<file path="src/rtl/pipe_ctrl_pkg.sv">
// Shared CPU constants: ALU/opcode encodings plus pipeline-control types and widths.
package pipe_ctrl_pkg;

  localparam int XLEN       = 32;
  localparam int REG_ADDR_W = 5;

  localparam logic [6:0] OPC_LOAD   = 7'b0000011;
  localparam logic [6:0] OPC_STORE  = 7'b0100011;
  localparam logic [6:0] OPC_BRANCH = 7'b1100011;
  localparam logic [6:0] OPC_JAL    = 7'b1101111;
  localparam logic [6:0] OPC_JALR   = 7'b1100111;

  typedef enum logic [3:0] {
    ALU_ADD, ALU_SUB, ALU_AND, ALU_OR, ALU_XOR, ALU_SLL, ALU_SRL, ALU_SRA, ALU_SLT, ALU_SLTU
  } alu_op_t;

  typedef enum logic [1:0] {
    ST_RUN,
    ST_MEM_WAIT,
    ST_FAULT
  } pipe_state_t;

  localparam int MEM_TIMEOUT_DEF = 15;
  localparam int CNT_W_DEF       = 16;
  localparam int WAIT_CNT_W      = 8;

  // x0 is hard-wired to zero, so a write to it never creates a dependency.
  function automatic logic reg_dep(input logic                  used,
                                   input logic [REG_ADDR_W-1:0] src,
                                   input logic [REG_ADDR_W-1:0] dst);
    return used && (dst != '0) && (src == dst);
  endfunction

endpackage

</file>
<file path="src/rtl/pipe_ctrl_hazard_detect.sv">
// Load-use hazard detection between the instruction in ID and a load in EX.
module hazard_detect
  import pipe_ctrl_pkg::*;
(
  input  logic                  ex_MemRead,
  input  logic [REG_ADDR_W-1:0] ex_rd,
  input  logic [REG_ADDR_W-1:0] id_rs1,
  input  logic [REG_ADDR_W-1:0] id_rs2,
  input  logic                  id_use_rs1,
  input  logic                  id_use_rs2,
  output logic                  load_use
);

  assign load_use = ex_MemRead &&
                    (reg_dep(id_use_rs1, id_rs1, ex_rd) || reg_dep(id_use_rs2, id_rs2, ex_rd));

endmodule

</file>
<file path="src/rtl/pipe_ctrl.sv">
// Pipeline stall/flush controller: memory-wait FSM with timeout fault, branch
// redirect flushing, load-use bubbles and a saturating stall-cycle counter.
module pipe_ctrl
  import pipe_ctrl_pkg::*;
#(
  parameter int MEM_TIMEOUT = MEM_TIMEOUT_DEF,
  parameter int CNT_W       = CNT_W_DEF
) (
  input  logic                  clk,
  input  logic                  rst_n,
  input  logic [REG_ADDR_W-1:0] id_rs1,
  input  logic [REG_ADDR_W-1:0] id_rs2,
  input  logic                  id_use_rs1,
  input  logic                  id_use_rs2,
  input  logic                  ex_MemRead,
  input  logic [REG_ADDR_W-1:0] ex_rd,
  input  logic                  ex_redirect,
  input  logic                  mem_req,
  input  logic                  mem_ready,
  output logic                  PC_IFWrite,
  output logic                  IF_ID_flush,
  output logic                  ID_EX_flush,
  output logic                  pipe_hold,
  output logic                  MEM_WB_bubble,
  output logic                  mem_fault,
  output logic [CNT_W-1:0]      stall_cnt
);

  pipe_state_t           state;
  logic [WAIT_CNT_W-1:0] wait_cnt;
  logic                  load_use;
  logic                  mem_stall;

  hazard_detect u_hazard_detect (
    .ex_MemRead (ex_MemRead),
    .ex_rd      (ex_rd),
    .id_rs1     (id_rs1),
    .id_rs2     (id_rs2),
    .id_use_rs1 (id_use_rs1),
    .id_use_rs2 (id_use_rs2),
    .load_use   (load_use)
  );

  // A dropped mem_req while waiting also reads as "not stalled", releasing the wait.
  assign mem_stall = mem_req && !mem_ready;
  assign mem_fault = (state == ST_FAULT);

  always_comb begin
    PC_IFWrite    = 1'b1;
    IF_ID_flush   = 1'b0;
    ID_EX_flush   = 1'b0;
    pipe_hold     = 1'b0;
    MEM_WB_bubble = 1'b0;
    if (state == ST_FAULT || mem_stall) begin
      PC_IFWrite    = 1'b0;
      pipe_hold     = 1'b1;
      MEM_WB_bubble = 1'b1;
    end else if (ex_redirect) begin
      IF_ID_flush = 1'b1;
      ID_EX_flush = 1'b1;
    end else if (load_use) begin
      PC_IFWrite  = 1'b0;
      ID_EX_flush = 1'b1;
    end
  end

  // wait_cnt counts MEM_WAIT cycles already spent stalled; timeout fires once it reaches MEM_TIMEOUT.
  always_ff @(posedge clk or negedge rst_n) begin
    if (!rst_n) begin
      state    <= ST_RUN;
      wait_cnt <= '0;
    end else begin
      case (state)
        ST_RUN: begin
          if (mem_stall) begin
            state    <= ST_MEM_WAIT;
            wait_cnt <= '0;
          end
        end
        ST_MEM_WAIT: begin
          if (!mem_stall) begin
            state <= ST_RUN;
          end else if (wait_cnt == WAIT_CNT_W'(MEM_TIMEOUT)) begin
            state <= ST_FAULT;
          end else begin
            wait_cnt <= wait_cnt + WAIT_CNT_W'(1);
          end
        end
        ST_FAULT: state <= ST_FAULT;
        default:  state <= ST_RUN;
      endcase
    end
  end

  always_ff @(posedge clk or negedge rst_n) begin
    if (!rst_n) begin
      stall_cnt <= '0;
    end else if (!PC_IFWrite && (stall_cnt != '1)) begin
      stall_cnt <= stall_cnt + CNT_W'(1);
    end
  end

endmodule

</file>
<file path="config.mk">
export PLATFORM = asap7
export DESIGN_NAME = pipe_ctrl
export DESIGN_NICKNAME = d
export VERILOG_FILES = /design/src/rtl/pipe_ctrl_pkg.sv /design/src/rtl/pipe_ctrl_hazard_detect.sv /design/src/rtl/pipe_ctrl.sv
export SDC_FILE = /design/constraint.sdc
export NUM_CORES = 1
export LEC_CHECK = 0
export ABC_AREA = 0
export BUFFER_PORTS_ARGS = -buffer_cell BUFx2_ASAP7_75t_R
export CAP_MARGIN = 20
export CORE_ASPECT_RATIO = 1.4
export CORE_MARGIN = 1
export CORE_UTILIZATION = 51
export CORNER = BC
export DETAILED_ROUTE_END_ITERATION = 7
export GPL_TIMING_DRIVEN = 0
export PLACE_DENSITY = 0.79
export SYNTH_ARGS = -nofsm -noshare
export SYNTH_HDL_FRONTEND = slang
export SYNTH_SLANG_ARGS = --single-unit
</file>
<file path="constraint.sdc">
# times in ps, capacitances in fF
create_clock -name clk -period 460 [get_ports clk]
set_clock_uncertainty 5 [all_clocks]
set_input_delay 115 -clock clk [delete_from_list [all_inputs] [get_ports clk]]
set_output_delay 115 -clock clk [all_outputs]
set_load 1 [all_outputs]
</file>
==> results of run 1 <==
logic make-up after synthesis:
logic type      Yosys count  synth area share (%)
simple gates             52                  22.1
buf+inv                  31                  7.38
compound gates           27                  12.3
flops                    26                  42.3
xor+xnor                 22                  15.8
other cells               1                 0.188
how the worst max path moves through the flow:
| stage | from | to | slack (ps) | cells past startpoint |
|---|---|---|---|---|
| finish | ex_rd[0] | PC_IFWrite | 84 | 7 |
| global route | ex_rd[0] | PC_IFWrite | 78 | 7 |
| CTS | ex_rd[0] | PC_IFWrite | 85 | 7 |
| detailed placement | ex_rd[0] | PC_IFWrite | 85 | 7 |
| global placement | ex_rd[4] | PC_IFWrite | 85 | 7 |
| floorplan | id_rs2[0] | PC_IFWrite | 126 | 5 |
routing by layer:
metal  vias up  routed length, um  GRT usage, %
M1         632                  -             -
M4          36                 29          1.90
M2         907                129          12.8
M6           0                  0             0
M7           -                  0             0
M5           0                 33          4.03
M3          86                236          15.8
stage by stage:
step	setup WS, ps	hold WS (ps)	power [mW]
floorplan	126	33.0	0.231
global placement	85.2	34.3	0.269
detailed placement	85.2	34.6	0.271
CTS	85.1	35.1	0.313
global route	77.7	35.5	0.323
finish	83.9	35.4	0.311
registers in the layout (all words and copies together), names as in the netlist:
name and cells:
stall_cnt 16, state 2, wait_cnt 8
layout make-up:
type / count / area, um^2
flip-flops and latches: 26 / 9.86
fillers: 270 / 14.7
tie cells: 26 / 1.14
well taps: 58 / 1.69
plain buffers: 3 / 0.481
inverters: 28 / 1.24
repair buffers: 44 / 3.21
multi-input cells: 101 / 11.7
clock buffers: 4 / 0.394
worst reg2reg max path, stage delays in order (launching register included):
cell	delay (ps)
DFFASRHQNx1_ASAP7_75t_R	60
OR5x1_ASAP7_75t_R	45
OR5x1_ASAP7_75t_R	44
OR4x1_ASAP7_75t_R	34
OR2x6_ASAP7_75t_R	24
BUFx12f_ASAP7_75t_R	16
AND3x1_ASAP7_75t_R	16
XNOR2x1_ASAP7_75t_R	9
cells in the final DEF (no fill, tap or decap), drive strengths merged:
cell and count:
AND2 4, AND3 8, AND4 10, AND5 1, AO21 7, AO32 1, AOI21 5, BUF 51
DFFASRHQN 26, INV 28, NAND2 3, NOR2 9, OA21 7, OAI21 6, OAI22 1, OR2 5
OR3 4, OR4 3, OR5 5, TIEHI 26, XNOR2 22
power breakdown:
part           switching, mW  total, mW  leakage (nW)  internal (mW)
logic                 0.0482      0.116          13.0         0.0677
registers             0.0383      0.152          3.05          0.113
clock network         0.0251     0.0439         0.283         0.0187
==> results list, run 1 <==
- Including well taps, the total number of placed cells is 286.
- Timing would allow up to 2660 MHz.
* Critical path launch point type: primary input
* Setup TNS Final: 0 ps
- Hold-critical path depth: 1
- Number of buffers and inverters on the critical path: 3
- Site Rows: 29
- For this run the aggregate overflow at the end of global routing stands at 0.
- Worst path max stage delay: 30 ps
- Global-route total usage across every layer: 7.14%
- The flow ran to the end, and the final reports show no timing, DRC or antenna violations.
- Of all cell types, the one taking the most synthesized area is DFFASRHQNx1_ASAP7_75t_R.
* Share of synthesized registers carrying an async set or reset: 100%
- Half-perimeter wire length of the detailed placement result: 352 um
* Post-synth top flop: DFFASRHQNx1_ASAP7_75t_R
- First drt pass iteration count: 3
- Relative to the synthesized area, the layout overhead comes to 27.4%.
- Ratio of cells with drive above 1 in the final layout: 38.4%
- First-pass GRT wire length: 714 um
* Final critical-path share of the clock period: 81.8%
- Final nets: 256
- Critical path type: primary input to output port
- The detail route stage leaves a number of antenna-violating nets equal to 0.
* Initial core utilization: 52.5%
* Pwr dens: 10500 mW/mm^2
- The clock net in this run drives a total of 26 sinks.
* Pin slew with the least headroom to its limit: 91.8 ps
- For this block, the initial DRC count from the detailed router was 16.
* Number of buffers inserted by post-CTS setup repair: 0
- Once layout is complete, the cells apart from fillers number 290.
* Max-cap check violation count: 0
* Fin crit period: 376 ps
- Setup violation total in the final timing report: 0
- Tightest Hold Check Type: flip-flop to flip-flop
* Endpoints failing hold: 0
- Number of synthesized register bits: 26
- Leading cell types by count after synthesis: 27 x INVx1_ASAP7_75t_R, 26 x DFFASRHQNx1_ASAP7_75t_R, 12 x XNOR2x2_ASAP7_75t_R, 10 x XNOR2x1_ASAP7_75t_R, 9 x NOR2x1_ASAP7_75t_R
- In the post-synthesis netlist, the cell with the most instances is INVx1_ASAP7_75t_R.
- Utilization after layout: 66.9%
* Hold Buf Count CTS: 0
- Dividing the detail-routed wire length by the instance count gives 1.48 um.
- DP Area: 29.3 um^2
- Via density: 5.73
- Area inside the core boundary: 44.4 um^2
- R2R Path Start: stall_cnt[2]$_DFFE_PN0P_
- CTS built an H-tree with a depth of 1.
- Of the synthesized area, sequential elements account for 42.3%.
- Main area contributors after synthesis: DFFASRHQNx1_ASAP7_75t_R 42%, XNOR2x2_ASAP7_75t_R 8.3%, XNOR2x1_ASAP7_75t_R 7.5%
- Measured against its own limit, the worst slew margin works out to 71.3%.
- For the worst setup path, the data required time is 340 ps.
- The via count of the first global-routing pass was 1673.
* Worst Hold End: wait_cnt[3]$_DFFE_PN0P_
- Among all stages on the critical path, the largest delay is contributed by AO21x1_ASAP7_75t_R.
* Routability-driven placement congestion ratio: 0.529
* Number of different library cells in the post-synthesis netlist: 29
- During I/O placement, the number of pins put on the boundary was 45.
- Arrival time reported for the critical path endpoint: 256 ps
* DIE AREA: 77.2 um^2
- DRC violation count after routing: 0
* Clock slew at the register clock pins of the worst setup and hold paths: 32 ps
- The routed design has 428 um of wire.
- In this run the biggest area consumer among cell types represents 42.2% of the synthesized area.
- Beginning of the worst hold path: wait_cnt[3]$_DFFE_PN0P_
- Die Width: 7.72 um
- Buffers on Ports: 44
* Synthesized area divided by synthesized cell count: 0.147 um^2
* Synth Instances: 159
- The count of final max-slew check failures is 0.
- Diodes inserted: 0
* Netlist area before placement: 23.3 um^2
- Worst-case register-to-register setup slack: 194 ps
- STA classifies the critical path endpoint as an output port.
- The kind of cell with the highest combined delay along the critical path is compound AO/OA/AOI/OAI gates.
* End of the worst register-to-register path: stall_cnt[6]$_DFFE_PN0P_
- Source-to-sink clock delay at the later pin of the worst-skew pair: 37 ps
- The detailed router placed 1661 vias in this run.
* Pleak: 16.4 nW
- Pin count of the biggest net entering global routing: 27
- Largest fanout of any net on the critical path: 7
- Clock tree from TritonCTS: done
- Counting cells, the worst reg-to-reg path comes to 7.
- Highest ir drop seen on vdd: 6.47 mV
* Yosys warns: 1
- Unrepaired setup endpoints after global routing: no
- Series of cell instances along the critical path: BUFx2 -> XNOR2x2 -> AND2x2 -> AO32x1 -> AO21x1 -> INVx1 -> BUFx2
- Vert. Die Dim: 10.0 um
- In this run, CTS created clock tree buffers numbering 3.
- Most used cell, CP: BUFx2_ASAP7_75t_R
* Area of all placed cells without fillers: 29.7 um^2
* Buffers from clock root to sink, at most: 2
- # resized after CTS: 0
* Root cell of the clock tree: BUFx2_ASAP7_75t_R
No activity file was read; power rests on OpenSTA's default activity.
==> run 2, diff against run 1 <==
--- a/config.mk
+++ b/config.mk
@@ -10,7 +10,7 @@
 export CAP_MARGIN = 20
 export CORE_ASPECT_RATIO = 1.4
 export CORE_MARGIN = 1
-export CORE_UTILIZATION = 51
+export CORE_UTILIZATION = 49
 export CORNER = BC
 export DETAILED_ROUTE_END_ITERATION = 7
 export GPL_TIMING_DRIVEN = 0
==> constraint.sdc (replaced) <==
# times in ps, capacitances in fF
create_clock -name clk -period 343 [get_ports clk]
set_clock_uncertainty 5 [all_clocks]
set_input_delay 85.75 -clock clk [delete_from_list [all_inputs] [get_ports clk]]
set_output_delay 85.75 -clock clk [all_outputs]
set_load 1 [all_outputs]
==> run 2 against run 1 <==
Net effect: hold slack worse by 0.50 ps; clock power up 13%; design area down 0.34%; worst setup slack worse by 60 ps; sequential power up 34%; non-clock buffer count unchanged; register-to-register slack worse by 110 ps; sequential cell count unchanged; count of clock-buffer cells in the layout down 1; via count down 1.8%; utilization down 1.5 points; largest cell class unchanged.
==> results list, run 2 (same netlist as run 1, synthesis figures left out) <==
* Max Transition Viols Final: 0 (unchanged)
* Portion of total power attributed to combinational logic: 38.0% (+0.8 points)
- Number of levels the H-tree was split into: 1 (unchanged)
* Pin count of the biggest net entering global routing: 27 (unchanged)
* Initial core utilization: 51.6% (-0.98 points)
- The multi-input logic area is 11.7 um^2 (unchanged).
* Reg with most FFs: stall_cnt
- The library cells used most frequently in the layout, excluding fill and tap cells, are 48 x BUFx2_ASAP7_75t_R, 27 x INVx1_ASAP7_75t_R, 26 x DFFASRHQNx1_ASAP7_75t_R, 26 x TIEHIx1_ASAP7_75t_R, 12 x XNOR2x2_ASAP7_75t_R.
* Highest clock rate: 3130 MHz
- Clock slew at the register clock pins of the worst setup and hold paths: 33 ps (about the same)
* Critical path launch point type: primary input
- The vertical extent of the die is 10.2 um (+1.6%).
* Largest fanout of any net on the critical path: 7 (unchanged)
- The library cell used most frequently in the layout, excluding fill and tap cells, is BUFx2_ASAP7_75t_R.
- The net switching power came to 151 uW (+35%).
- The first-pass GRT wire length is 696 um (-2.5%).
* Number of global-route vias before repair: 1685 (+0.72%)
- The number of sinks driven by the clock tree is 26 (unchanged).
- The post-route DRC violation count came to 0 (unchanged).
- The tightest min-delay check is of the flip-flop to flip-flop type.
* Pwr dens: 13800 mW/mm^2 (+31%)
- The remaining max-slew budget at the tightest pin came to 73.2% (+1.9 points).
- Utilization after layout: 65.5% (-1.5 points)
- Fraction of power consumed by sequential logic: 49.9% (+1.2 points)
- Number of cells in the design after placement: 286 (unchanged)
- Cell Count, Final, Fillers Out: 290 (unchanged)
- Max FFs per register: 16 (unchanged)
* Internal power: 256 uW (+28%)
- Source-to-sink clock delay at the later pin of the worst-skew pair: 38 ps (about the same)
- The ratio of cells with drive above 1 in the final layout is 38.4% (unchanged).
- The clock network fraction of design power is 12.2% (-1.9 points).
- # resized after CTS: 0 (unchanged)
- The placeable core region came to 45.2 um^2 (+1.9%).
- Setup TNS Final: 0 ps (unchanged)
- Half-perimeter wire length of the detailed placement result: 329 um (-6.5%)
- Final critical-path share of the clock period: 93.1%
- Site Rows: 29 (unchanged)
- The diode insertion count for antenna repair is 0 (unchanged).
* Hold Buf Count CTS: 0 (unchanged)
- The worst setup path is of the primary input to output port kind.
- The worst path arrival time is 228 ps (-28 ps).
- The sum of overflow across all layers after global routing came to 0 (unchanged).
- The boundary pin count is 45 (unchanged).
- Endpoint kind of the worst setup timing path: output port
* Outcome: finished, final reports clean
- Drt initial violations: 18 (+2)
* Number of buffers created by CTS: 3 (unchanged)
* Vias after detailed routing: 1631 (-1.8%)
- Highest ir drop seen on vdd: 6.42 mV (-0.66%)
- The die outline width came to 7.83 um (+1.5%).
* Storage cell area: 9.86 um^2 (unchanged)
- The leakage power is 16.2 nW (-0.63%).
- The global-route total usage across every layer came to 6.78% (-0.36 points).
* Clock tree from TritonCTS: done
* Final hold slack: 34.9 ps (-0.496 ps)
- The count of input and output buffers came to 44 (unchanged).
- The final count of negative-setup-slack endpoints is 0 (unchanged).
- Proportion of total power due to net switching: 37.1% (+1.2 points)
- Max-cap check violation count: 0 (unchanged)
- The count of TritonRoute iterations in the first routing pass was 2 (-1).
- Setup repair after global routing left no endpoint under its margin.
* Number of fillers in the final layout: 266 (-1.5%)
- Pin slew with the least headroom to its limit: 85.7 ps (-6.07 ps)
- Number of routed nets with antenna violations: 0 (unchanged)
* Leading registers by flop count: stall_cnt (16), wait_cnt (8), state (2)
- The last weighted congestion value of the routability-driven placer is 0.485 (-8.3%).
- The maximum root-to-sink buffer count is 2 (unchanged).
- DIE AREA: 79.6 um^2 (+3.1%)
- The buffers inserted during post-CTS setup optimization was 0 (unchanged).
* Data required time of the critical path: 252 ps (-88 ps)
- Final nets: 256 (unchanged)
- The clock period could shrink to 319 ps.
* Via density: 5.62 (-1.8%)
- Root cell of the clock tree: BUFx2_ASAP7_75t_R
- Total wirelength of the detailed-routed design: 403 um (-5.8%)
* Routed len/inst: 1.39 um (-5.8%)
- From synthesis to final layout, the design area changed by 26.9%.
- Endpoints failing hold: 0 (unchanged)
[run 2: routing by layer]
metal	share of wire, %	wire [um]	global-route usage (%)	vias up
M4	6.0	24	1.39	38
M3	53	215	14.7	71
M6	0	0	0	0
M1	-	-	-	634
M5	9.9	40	4.33	0
M2	30	122	12.5	888
M7	0	0	0	-
[run 2: final cells by class]
type / count / area share, %
flip-flops and latches: 26 / 33.3
repair buffers: 44 / 10.8
inverters: 28 / 4.19
well taps: 58 / 5.71
clock buffers: 3 / 0.739
plain buffers: 3 / 1.62
tie cells: 26 / 3.84
clock inverters: 1 / 0.246
multi-input cells: 101 / 39.5
[run 2: worst paths after layout]
kind	start	to	slack, ps	cells after the start
max	ex_rd[2]	PC_IFWrite	24	7
min	wait_cnt[3]$_DFFE_PN0P_	wait_cnt[3]$_DFFE_PN0P_	35	1
max reg2reg	stall_cnt[2]$_DFFE_PN0P_	stall_cnt[6]$_DFFE_PN0P_	80	7
min reg2reg	wait_cnt[3]$_DFFE_PN0P_	wait_cnt[3]$_DFFE_PN0P_	35	1
max in group asynchronous	rst_n	wait_cnt[3]$_DFFE_PN0P_	263	1
min in group asynchronous	rst_n	stall_cnt[8]$_DFFE_PN0P_	48	1
[run 2: stage by stage]
step / instance area, um^2 / setup WS [ps] / power (mW)
global route: 29.6 / 17.6 / 0.424
finish: 29.6 / 23.8 / 0.408
CTS: 29.6 / 23.3 / 0.410
detailed placement: 29.3 / 23.9 / 0.363
global placement: 29.3 / 23.7 / 0.360
floorplan: 24.4 / 67.0 / 0.310
[run 2: worst max-delay path, cell delays in order]
cell	delay [ps]
BUFx2_ASAP7_75t_R	15
XNOR2x2_ASAP7_75t_R	21
AND4x1_ASAP7_75t_R	21
AO32x1_ASAP7_75t_R	21
AO21x1_ASAP7_75t_R	29
INVx1_ASAP7_75t_R	15
BUFx2_ASAP7_75t_R	18
[run 2: power by group through the flow]
stage	combinational (mW)	clock, mW	sequential, mW
4_1_cts	0.156	0.0502	0.204
6_report	0.155	0.0496	0.203
5_1_grt	0.163	0.0540	0.207
2_1_floorplan	0.109	0	0.201
3_3_place_gp	0.153	0	0.207
3_5_place_dp	0.155	0	0.207
==> run 3, diff against run 2 <==
--- a/config.mk
+++ b/config.mk
@@ -5,12 +5,12 @@
 export SDC_FILE = /design/constraint.sdc
 export NUM_CORES = 1
 export LEC_CHECK = 0
-export ABC_AREA = 0
+export ABC_AREA = 1
 export BUFFER_PORTS_ARGS = -buffer_cell BUFx2_ASAP7_75t_R
 export CAP_MARGIN = 20
 export CORE_ASPECT_RATIO = 1.4
 export CORE_MARGIN = 1
-export CORE_UTILIZATION = 49
+export CORE_UTILIZATION = 51
 export CORNER = BC
 export DETAILED_ROUTE_END_ITERATION = 7
 export GPL_TIMING_DRIVEN = 0
==> constraint.sdc (replaced) <==
# times in ps, capacitances in fF
create_clock -name clk -period 343 [get_ports clk]
set_clock_uncertainty 5 [all_clocks]
set_input_delay 68.6 -clock clk [delete_from_list [all_inputs] [get_ports clk]]
set_output_delay 68.6 -clock clk [all_outputs]
set_load 1 [all_outputs]
==> run 3 against run 2 <==
Net effect: non-clock buffer count up 2; final cell count up 30%; largest cell class unchanged; via count increased by 27%.
==> results list, run 3 <==
- The last weighted congestion value of the routability-driven placer was 0.526 (+8.5%).
- The routed via count is 2074 (+27%).
- The worst register-to-register path begins at stall_cnt[0]$_DFFE_PN0P_.
* Number of buffers created by CTS: 3 (unchanged)
- Die Width: 8.67 um (+11%)
* Synthesized area divided by synthesized cell count: 0.135 um^2 (-8.0%)
* Pwr dens: 14400 mW/mm^2 (+4.3%)
* Number of synthesized register bits: 26 (unchanged)
- Seq/Total Area, Yosys: 31.1% (-11 points)
- The overall power after layout was 552 uW (+35%).
- The largest registers in the layout are stall_cnt (16), wait_cnt (8), state (2).
- The worst setup path is captured at an output port.
* Pre-CTS WS: 35.2 ps (+11.3 ps)
* Hold-critical path depth: 1 (unchanged)
* Synth Instances: 235 (+48%)
- The worst register-to-register path ends at stall_cnt[6]$_DFFE_PN0P_.
- Clock sinks: 26 (unchanged)
- Share of synthesized registers carrying an async set or reset: 100% (unchanged)
* Fin crit period: 308 ps (-11.2 ps)
- Compared with the post-synthesis result, the final layout area differs by 21.0%.
- The max-capacitance violation count was 0 (unchanged).
- The antenna violation net count after detailed routing was 0 (unchanged).
- The post-placement cell area came to 38.0 um^2 (+30%).
* Global-route total usage across every layer: 6.41% (-0.37 points)
* Half-perimeter wire length of the detailed placement result: 414 um (+26%)
- Number of cells on the worst reg-to-reg path: 11 (+4)
* Worst rel slew slack: 73.1% (-0.10 points)
- Hold Buf Count CTS: 0 (unchanged)
- Cell type with the largest total area after synthesis: DFFASRHQNx1_ASAP7_75t_R
- The first-pass GRT wire length is 839 um (+21%).
- Number of levels the H-tree was split into: 1 (unchanged)
- Main area contributors after synthesis: DFFASRHQNx1_ASAP7_75t_R 31%, AOI21x1_ASAP7_75t_R 8.1%, NOR2x1_ASAP7_75t_R 6.9%
- The average wire length per cell after detail routing was 1.31 um (-5.6%).
- The final non-filler cell area was 38.4 um^2 (+30%).
* Diodes inserted: 0 (unchanged)
- The via count of the first global-routing pass came to 2121 (+26%).
- The worst hold path belongs to the class flip-flop to flip-flop.
- Highest clock rate: 3250 MHz (+3.6%)
- Largest fanout of any net on the critical path: 10 (+3)
- Root cell of the clock tree: BUFx2_ASAP7_75t_R
* Source-to-sink clock delay at the later pin of the worst-skew pair: 37 ps (-2 ps)
* Vert. Die Dim: 11.3 um (+11%)
- The flow ran to the end, and the final reports show no timing, DRC or antenna violations.
- The total of warnings raised by yosys was 1 (unchanged).
- The total negative setup slack was 0 ps (unchanged).
- The maximum root-to-sink buffer count came to 2 (unchanged).
- The actual slew at the worst max-slew pin was 86.1 ps (+0.332 ps).
- Setup repair after global routing left no endpoint under its margin.
- The critical path data required time was 269 ps (+17 ps).
- The most used flip-flop cell after synthesis is DFFASRHQNx1_ASAP7_75t_R.
* Setup violation total in the final timing report: 0 (unchanged)
- Leaving out fill and tap cells, the most frequent cells in the layout are 48 x BUFx2_ASAP7_75t_R, 39 x INVx1_ASAP7_75t_R, 26 x DFFASRHQNx1_ASAP7_75t_R, 26 x TIEHIx1_ASAP7_75t_R, 25 x NOR2x1_ASAP7_75t_R.
- The worst path arrival time was 234 ps (+6 ps).
- TritonCTS built the clock tree.
- Pleak: 20.7 nW (+27%)
- Initial core utilization: 52.5% (+0.90 points)
* Leading cell types by count after synthesis: 39 x INVx1_ASAP7_75t_R, 26 x DFFASRHQNx1_ASAP7_75t_R, 25 x NOR2x1_ASAP7_75t_R, 22 x AOI21x1_ASAP7_75t_R, 19 x NAND2x1_ASAP7_75t_R
- I/O pin count: 45 (unchanged)
* Via density: 5.52 (-1.9%)
- Netlist area before placement: 31.7 um^2 (+36%)
- The share of the synthesized area in the top cell type was 31.1% (-11 points).
* Critical path type: primary input to output port
* Final nets: 332 (+30%)
* Max FFs per register: 16 (unchanged)
* Clock slew at the register clock pins of the worst setup and hold paths: 31 ps (-2 ps)
- Leaving out fill and tap cells, the most frequent cell in the layout is BUFx2_ASAP7_75t_R.
- Number of buffers inserted by post-CTS setup repair: 0 (unchanged)
* Drt initial violations: 30 (+12)
* # resized after CTS: 0 (unchanged)
* Highest ir drop seen on vdd: 3.15 mV (-51%)
* Total wirelength of the detailed-routed design: 493 um (+22%)
- The area of the die is 98.2 um^2 (+23%).
- The final hold violation count is 0 (unchanged).
* Worst Hold End: wait_cnt[7]$_DFFE_PN0P_
* Pin count of the biggest net entering global routing: 27 (unchanged)
- The number of distinct library cell variants in the gate-level netlist after synthesis was 29 (unchanged).
- The count of TritonRoute iterations in the first routing pass was 3 (+1).
- The post-route DRC violation count was 0 (unchanged).
- Area inside the core boundary: 60.5 um^2 (+34%)
- Max Transition Viols Final: 0 (unchanged)
- Number of fillers in the final layout: 335 (+26%)
- The final clock period utilization by the worst path is 89.8% (-3.3 points).
- Worst path setup slack after routing: 35.0 ps (+11.2 ps)
- Beginning of the worst hold path: wait_cnt[7]$_DFFE_PN0P_
* Overflow left after global routing: 0 (unchanged)
- Most frequent cell after synthesis: INVx1_ASAP7_75t_R
- Critical path launch point type: primary input
- The ratio of cells with drive above 1 in the final layout is 35.7% (-2.6 points).
- Reg with most FFs: stall_cnt
- Buffers on Ports: 44 (unchanged)
* Worst-case register-to-register setup slack: 92 ps (+12 ps)
- The number of standard-cell rows in the floorplan is 34 (+17%).
==> run 3: cell count changes in the layout (fill, tap and decap cells not counted), sizes merged, moves of 10 or more <==
cell,previous run,this run
INV,29,44
NOR3,0,14
AND4,10,0
AOI21,5,22
XOR2,0,11
XNOR2,22,7
NAND2,3,22
NOR2,9,39
==> run 3: area by class of cell <==
type | instances | area [um^2] | share of cell area, %
tie | 26 | 1.14 | 2.96
inverter | 44 | 2.11 | 5.50
sequential | 26 | 9.86 | 25.7
buffer | 5 | 0.831 | 2.16
multi-input combinational | 159 | 18.9 | 49.2
timing repair buffer | 44 | 3.21 | 8.35
clock buffer | 4 | 0.394 | 1.03
tap | 68 | 1.98 | 5.16
==> run 3: through the flow <==
stage | cells | hold WS, ps | util (%)
finish | 376 | 34.7 | 63.5
detailed placement | 372 | 33.4 | 62.8
global placement | 372 | 33.1 | 62.8
floorplan | 260 | 31.9 | -
CTS | 376 | 34.3 | 63.5
global route | 376 | 34.0 | 63.5
==> run 3: cell families (layout without fill, tap and decap cells) <==
logic type | count (synthesis) | in the layout | synth area share, %
other cells | 1 | 26 | 0.138
flops | 26 | 26 | 31.1
buf+inv | 49 | 97 | 9.28
compound gates | 45 | 45 | 15.9
xor+xnor | 18 | 18 | 9.10
simple gates | 96 | 96 | 34.5
==> run 3: per-layer routing <==
metal,part of all wire [%],wire length (um),vias to the layer above,GRT usage [%]
M7,0,0,-,0
M6,0,0,0,0
M5,6.5,32,0,2.61
M4,5.3,26,34,1.16
M3,54,267,81,14.9
M2,34,167,1109,12.2
M1,-,-,850,-
==> run 3: how the worst max path moves through the flow <==
| stage | slack, ps | end | start |
|---|---|---|---|
| 2_1_floorplan | 80 | PC_IFWrite | id_rs2[0] |
| 3_3_place_gp | 35 | PC_IFWrite | ex_rd[0] |
| 3_5_place_dp | 35 | PC_IFWrite | ex_rd[0] |
| 4_1_cts | 35 | PC_IFWrite | ex_rd[0] |
| 5_1_grt | 29 | PC_IFWrite | state[0]$_DFFE_PN0P_ |
| 6_report | 35 | PC_IFWrite | ex_rd[0] |
==> run 3: critical path, stage by stage <==
cell	delay, ps
BUFx2_ASAP7_75t_R	14
XNOR2x2_ASAP7_75t_R	26
NAND2x1_ASAP7_75t_R	12
INVx1_ASAP7_75t_R	9
NAND3x1_ASAP7_75t_R	15
AOI21x1_ASAP7_75t_R	11
AOI21x1_ASAP7_75t_R	31
BUFx6f_ASAP7_75t_R	27
BUFx2_ASAP7_75t_R	17
==> run 3: power breakdown <==
group	leakage [nW]	switching, mW	internal (mW)
clock network	0.283	0.0338	0.0252
logic	17.5	0.157	0.148
registers	2.90	0.0417	0.145
total	20.7	0.233	0.318
